$ cat src/rtl/rfphoenix_branch_predictor.sv
// Gshare direction predictor: 2-bit counters indexed by PC ^ GHR, speculative
// global history with mispredict restore, and a one-entry-per-cycle clear sweep.
module rfphoenix_branch_predictor #(
  parameter int unsigned IDXW    = 9,
  parameter int unsigned HIST    = 8,
  parameter int unsigned IDX_LSB = 0
) (
  input  logic            clk_i,
  input  logic            rst_ni,
  output logic            ready_o,
  input  logic            pred_req_i,
  input  logic [31:0]     pred_pc_i,
  output logic            pred_vld_o,
  output logic            pred_taken_o,
  output logic [IDXW-1:0] pred_idx_o,
  output logic [HIST-1:0] pred_ghr_o,
  input  logic            upd_i,
  input  logic [IDXW-1:0] upd_idx_i,
  input  logic [HIST-1:0] upd_ghr_i,
  input  logic            upd_taken_i,
  input  logic            upd_mispred_i
);

  localparam int unsigned DEPTH = 1 << IDXW;

  typedef enum logic {ST_INIT, ST_RUN} state_t;

  state_t          r_state;
  state_t          w_state_nxt;
  logic [IDXW-1:0] r_init_idx;
  logic [HIST-1:0] r_ghr;
  logic [1:0]      r_tbl [DEPTH];
  logic            r_ready;
  logic            r_pred_vld;
  logic            r_pred_taken;
  logic [IDXW-1:0] r_pred_idx;
  logic [HIST-1:0] r_pred_ghr;

  logic            w_run;
  logic            w_req;
  logic            w_upd;
  logic [IDXW-1:0] w_pred_idx;
  logic [1:0]      w_upd_ctr;
  logic [1:0]      w_upd_new;
  logic            w_we;
  logic [IDXW-1:0] w_waddr;
  logic [1:0]      w_wdata;
  logic            w_unused;

  assign w_unused = ^{pred_pc_i, upd_ghr_i[HIST-1]};

  // State register
  always_ff @(posedge clk_i) begin
    if (!rst_ni) r_state <= ST_INIT;
    else         r_state <= w_state_nxt;
  end

  // Next-state: leave INIT after the sweep writes the last entry
  always_comb begin
    w_state_nxt = r_state;
    case (r_state)
      ST_INIT: if (r_init_idx == IDXW'(DEPTH - 1)) w_state_nxt = ST_RUN;
      ST_RUN:  w_state_nxt = ST_RUN;
      default: w_state_nxt = ST_INIT;
    endcase
  end

  assign w_run      = (r_state == ST_RUN);
  assign w_req      = pred_req_i & w_run;
  assign w_upd      = upd_i & w_run;
  assign w_pred_idx = pred_pc_i[IDX_LSB +: IDXW] ^ IDXW'(r_ghr);

  // Saturating counter update
  always_comb begin
    w_upd_ctr = r_tbl[upd_idx_i];
    w_upd_new = w_upd_ctr;
    if (upd_taken_i) begin
      if (w_upd_ctr != 2'b11) w_upd_new = 2'(w_upd_ctr + 2'd1);
    end else begin
      if (w_upd_ctr != 2'b00) w_upd_new = 2'(w_upd_ctr - 2'd1);
    end
  end

  // Write port: sweep owns it in INIT, resolved updates in RUN
  always_comb begin
    w_we    = 1'b0;
    w_waddr = upd_idx_i;
    w_wdata = w_upd_new;
    if (!w_run) begin
      w_we    = 1'b1;
      w_waddr = r_init_idx;
      w_wdata = 2'b01;
    end else if (w_upd) begin
      w_we = 1'b1;
    end
  end

  always_ff @(posedge clk_i) begin
    if (w_we) r_tbl[w_waddr] <= w_wdata;
  end

  always_ff @(posedge clk_i) begin
    if (!rst_ni) begin
      r_init_idx   <= '0;
      r_ghr        <= '0;
      r_ready      <= 1'b0;
      r_pred_vld   <= 1'b0;
      r_pred_taken <= 1'b0;
      r_pred_idx   <= '0;
      r_pred_ghr   <= '0;
    end else begin
      r_ready    <= (w_state_nxt == ST_RUN);
      r_pred_vld <= w_req;
      if (!w_run) r_init_idx <= IDXW'(r_init_idx + 1'b1);
      // Read-before-write: the table read sees the pre-update counter
      if (w_req) begin
        r_pred_taken <= r_tbl[w_pred_idx][1];
        r_pred_idx   <= w_pred_idx;
        r_pred_ghr   <= r_ghr;
      end
      // Mispredict restore outranks the speculative shift
      if (w_upd && upd_mispred_i) r_ghr <= {upd_ghr_i[HIST-2:0], upd_taken_i};
      else if (r_pred_vld)        r_ghr <= {r_ghr[HIST-2:0], r_pred_taken};
    end
  end

  assign ready_o      = r_ready;
  assign pred_vld_o   = r_pred_vld;
  assign pred_taken_o = r_pred_taken;
  assign pred_idx_o   = r_pred_idx;
  assign pred_ghr_o   = r_pred_ghr;

endmodule
$ cat config.mk
export PLATFORM = asap7
export DESIGN_NAME = rfphoenix_branch_predictor
export DESIGN_NICKNAME = d
export VERILOG_FILES = /design/src/rtl/rfphoenix_branch_predictor.sv
export SDC_FILE = /design/constraint.sdc
export NUM_CORES = 2
export LEC_CHECK = 0
export BUFFER_PORTS_ARGS = -buffer_cell BUFx2_ASAP7_75t_R
export CAP_MARGIN = 40
export CORE_ASPECT_RATIO = 0.6
export CORE_UTILIZATION = 42
export CORNER = BC
export CTS_CLUSTER_SIZE = 8
export DETAILED_ROUTE_END_ITERATION = 8
export PLACE_DENSITY_LB_ADDON = 0.12
export SLEW_MARGIN = 20
export SYNTH_ARGS = -nofsm -noshare
export SYNTH_HDL_FRONTEND = slang
export SYNTH_SLANG_ARGS = --single-unit
$ cat constraint.sdc
# times in ps, capacitances in fF
create_clock -name clk_i -period 429 [get_ports clk_i]
set_input_delay 21.45 -clock clk_i [delete_from_list [all_inputs] [get_ports clk_i]]
set_output_delay 21.45 -clock clk_i [all_outputs]
set_load 10 [all_outputs]
==> impl_metrics.ini <==
[status]
status = finished clean

[worst_setup_path]
cpPeakStageDelay_ps = 52
worstSetupEndpointType = flip-flop
crit_arrival_ps = 496
critical_path_class = flip-flop to flip-flop
crit_path_top_delay_cell = DFFHQNx1
critPathLaunchType = flip-flop
path_max_fanout = 37
worst_ep_required_time_ps = 515
crit_chain = XNOR2x2 > BUFx6f > AND2x2 > AO21x1 > OAI22x1 > OR5x1 > AND4x1 > AO21x1 > AND5x1 > AOI221x1 > BUFx2 > AOI21x1 > BUFx2

[final_layout]
nets = 8156
drive_above_1_share_pct = 40.80
seq_area_um2 = 309.4
num_antenna_cells = 0
fill_cells = 11320
multi_input_area_um2 = 562.0
fin_area_mm2 = 0.001054
area_delta_synth_final_pct = 8.356

[sta]
rsz0062_at_grt = no
final.setup_skew_ps = 15.91
fin_crit_ps = 409.7
slew_headroom_pct = 40.76
finalSetupViolCount = 0
setup_slack_ps = 19.29
finalMaxSlewViolations = 0
fin_crit_sh_pct = 95.50
holdWs_ps = 16.92
timing.fmax_mhz = 2441
worst_slew_pin_slew_ps = 189.6
tns_ps = 0
hold_violations = 0

[synthesis]
yosysUniqueCellTypes = 41
ys_seq_elements = 1061
ys_warn_count = 1
synth_area_um2 = 972.9
ys_seq_area_share_pct = 31.80
synthTopCellsByArea = DFFHQNx1, OA211x2, NAND2x1
postSynthAreaPerCell_um2 = 0.1189
yosysMostFrequentCell = NAND2x1
synth_area_leader_cell = DFFHQNx1
async_flop_share_pct = 0
yosysTopAreaCellShare_pct = 31.80
synth_nets = 8234
synth_common_cells = NAND2x1, DFFHQNx1, OA211x2, AO21x1, INVx1
synth_cells = 8179
ys.flop_type = DFFHQNx1

[routing]
wl_per_cell_um = 4.003
first_pass_iters = 5
antenna_left = 0
vias = 81920
via_per_inst = 9.616
drcViolationCount = 0
drt-total-wl_um = 34100
first_iter_violations = 2292

[worst_hold_path]
hold_path.class = primary input to flip-flop

[floorplanning]
die_w_um = 64.13
ioPinCount = 75
initial_core_util_pct = 42.35
die_h_um = 39.28
num_rows = 137
die-area_mm2 = 0.002519
core_region_area_mm2 = 0.002297

[clock_network]
cts_root_buffer = BUFx16f
path_clk_slew_ps = 9
clk_latency_ps = 104
cts_sinks = 1061
cts_made_buffers = 158
cts-htree-levels = 4
cts_buffer_depth = 4
ctsResizeCount = 0
cts_setup_buffers = 0
cts_tree = done

[global_routing]
overflow = 0
grt_pass1_wl_um = 46710
grt_use_total_pct = 15.55
grt_start_max_net_pins = 93
grt_pass1_vias = 67230

[power]
switching_power_uw = 2608
p_leak_uw = 0.7796
comb_power_share_pct = 10.5
peakVddDrop_mv = 6.526
p_per_area_mw_per_mm2 = 11110
power_uw = 11710
intPower_uw = 9100
seqPwrFrac_pct = 32.8
p_sw_share_pct = 22.27
clkPwrFrac_pct = 56.7

[placed_design]
place_area_um2 = 977.9
place_hpwl_um = 22180
pre_cts_ws_ps = -22.37
io_buffers = 50
place_congestion = 0.6062

[run]
maxCapViolCount = 0
## logic make-up (layout without fill, tap and decap cells)
family	after synthesis	count (layout)	share of synthesized area [%]
flops	1061	1061	31.80
xor+xnor	17	17	0.2803
buf+inv	1693	1620	10.47
simple gates	2121	2121	19.27
compound gates	3287	3287	38.18
## worst paths after layout
path	cells after the start	slack [ps]	startpoint	endpoint
max	13	19	r_ghr[0]	pred_taken_o
min	6	17	pred_pc_i[6]	pred_idx_o[6]
max reg2reg	13	19	r_ghr[0]	pred_taken_o
min reg2reg	2	46	r_tbl[91][1]	r_tbl[91][1]
## power by group through the flow
stage / registers, uW / logic, uW / clock network, uW
floorplan: 3930 / 844 / 0
global placement: 3930 / 1190 / 0
detailed placement: 3930 / 1190 / 0
CTS: 3840 / 1210 / 6640
global route: 3840 / 1250 / 6800
finish: 3840 / 1230 / 6640
## cell usage in the layout, fill, tap and decap left out, drive strengths merged, types with 77 or more instances in the layout
cell type  count
AND2         431
AND3          78
AO21         905
AO22         514
BUF          782
DFFHQN      1061
INV          837
NAND2       1291
NOR2          77
OA21         568
OA211        969
OA22         117
OR4           85
## per-layer routing
layer	track usage [%]	wire length, um	share of wire, %
M7	0	0	0
M6	0.2779	65	0.19
M5	1.927	641	1.9
M4	6.663	5239	15
M3	27.75	14440	42
M2	39.88	13710	40
## cell type report
type	count	share of cell area [%]
inverters	834	3.470
multi-input cells	5425	53.31
repair buffers	621	6.176
clock inverters	4	0.07745
flip-flops and latches	1061	29.35
clock buffers	161	6.473
well taps	413	1.142
## flip-flops by register name, summed over array words and instances, names as in the netlist
register and cells:
r_tbl 1024, ready_o 1, r_ghr 8, pred_idx_o 9, pred_vld_o 1, pred_taken_o 1, r_init_idx 9, pred_ghr_o 8
## metrics by stage
stage	std cells	utilization, %
global placement	8254	42.56
floorplan	8179	-
detailed placement	8255	42.57
CTS	8519	45.89
global route	8519	45.89
finish	8519	45.89
## worst max-delay path: cells and delay by family (launching register included)
family          cells  cell delay, ps
simple gates        4             120
compound gates      5              77
buf+inv             3              60
flops               1              52
xor+xnor            1              50
## what timing repair did
| item | 4_1_cts | 5_1_grt |
|---|---|---|
| hold buffers | 99 | 0 |
| setup endpoints to repair | 0 | 0 |
| hold endpoints to repair | 50 | 0 |
No activity file was read; power rests on OpenSTA's default activity.
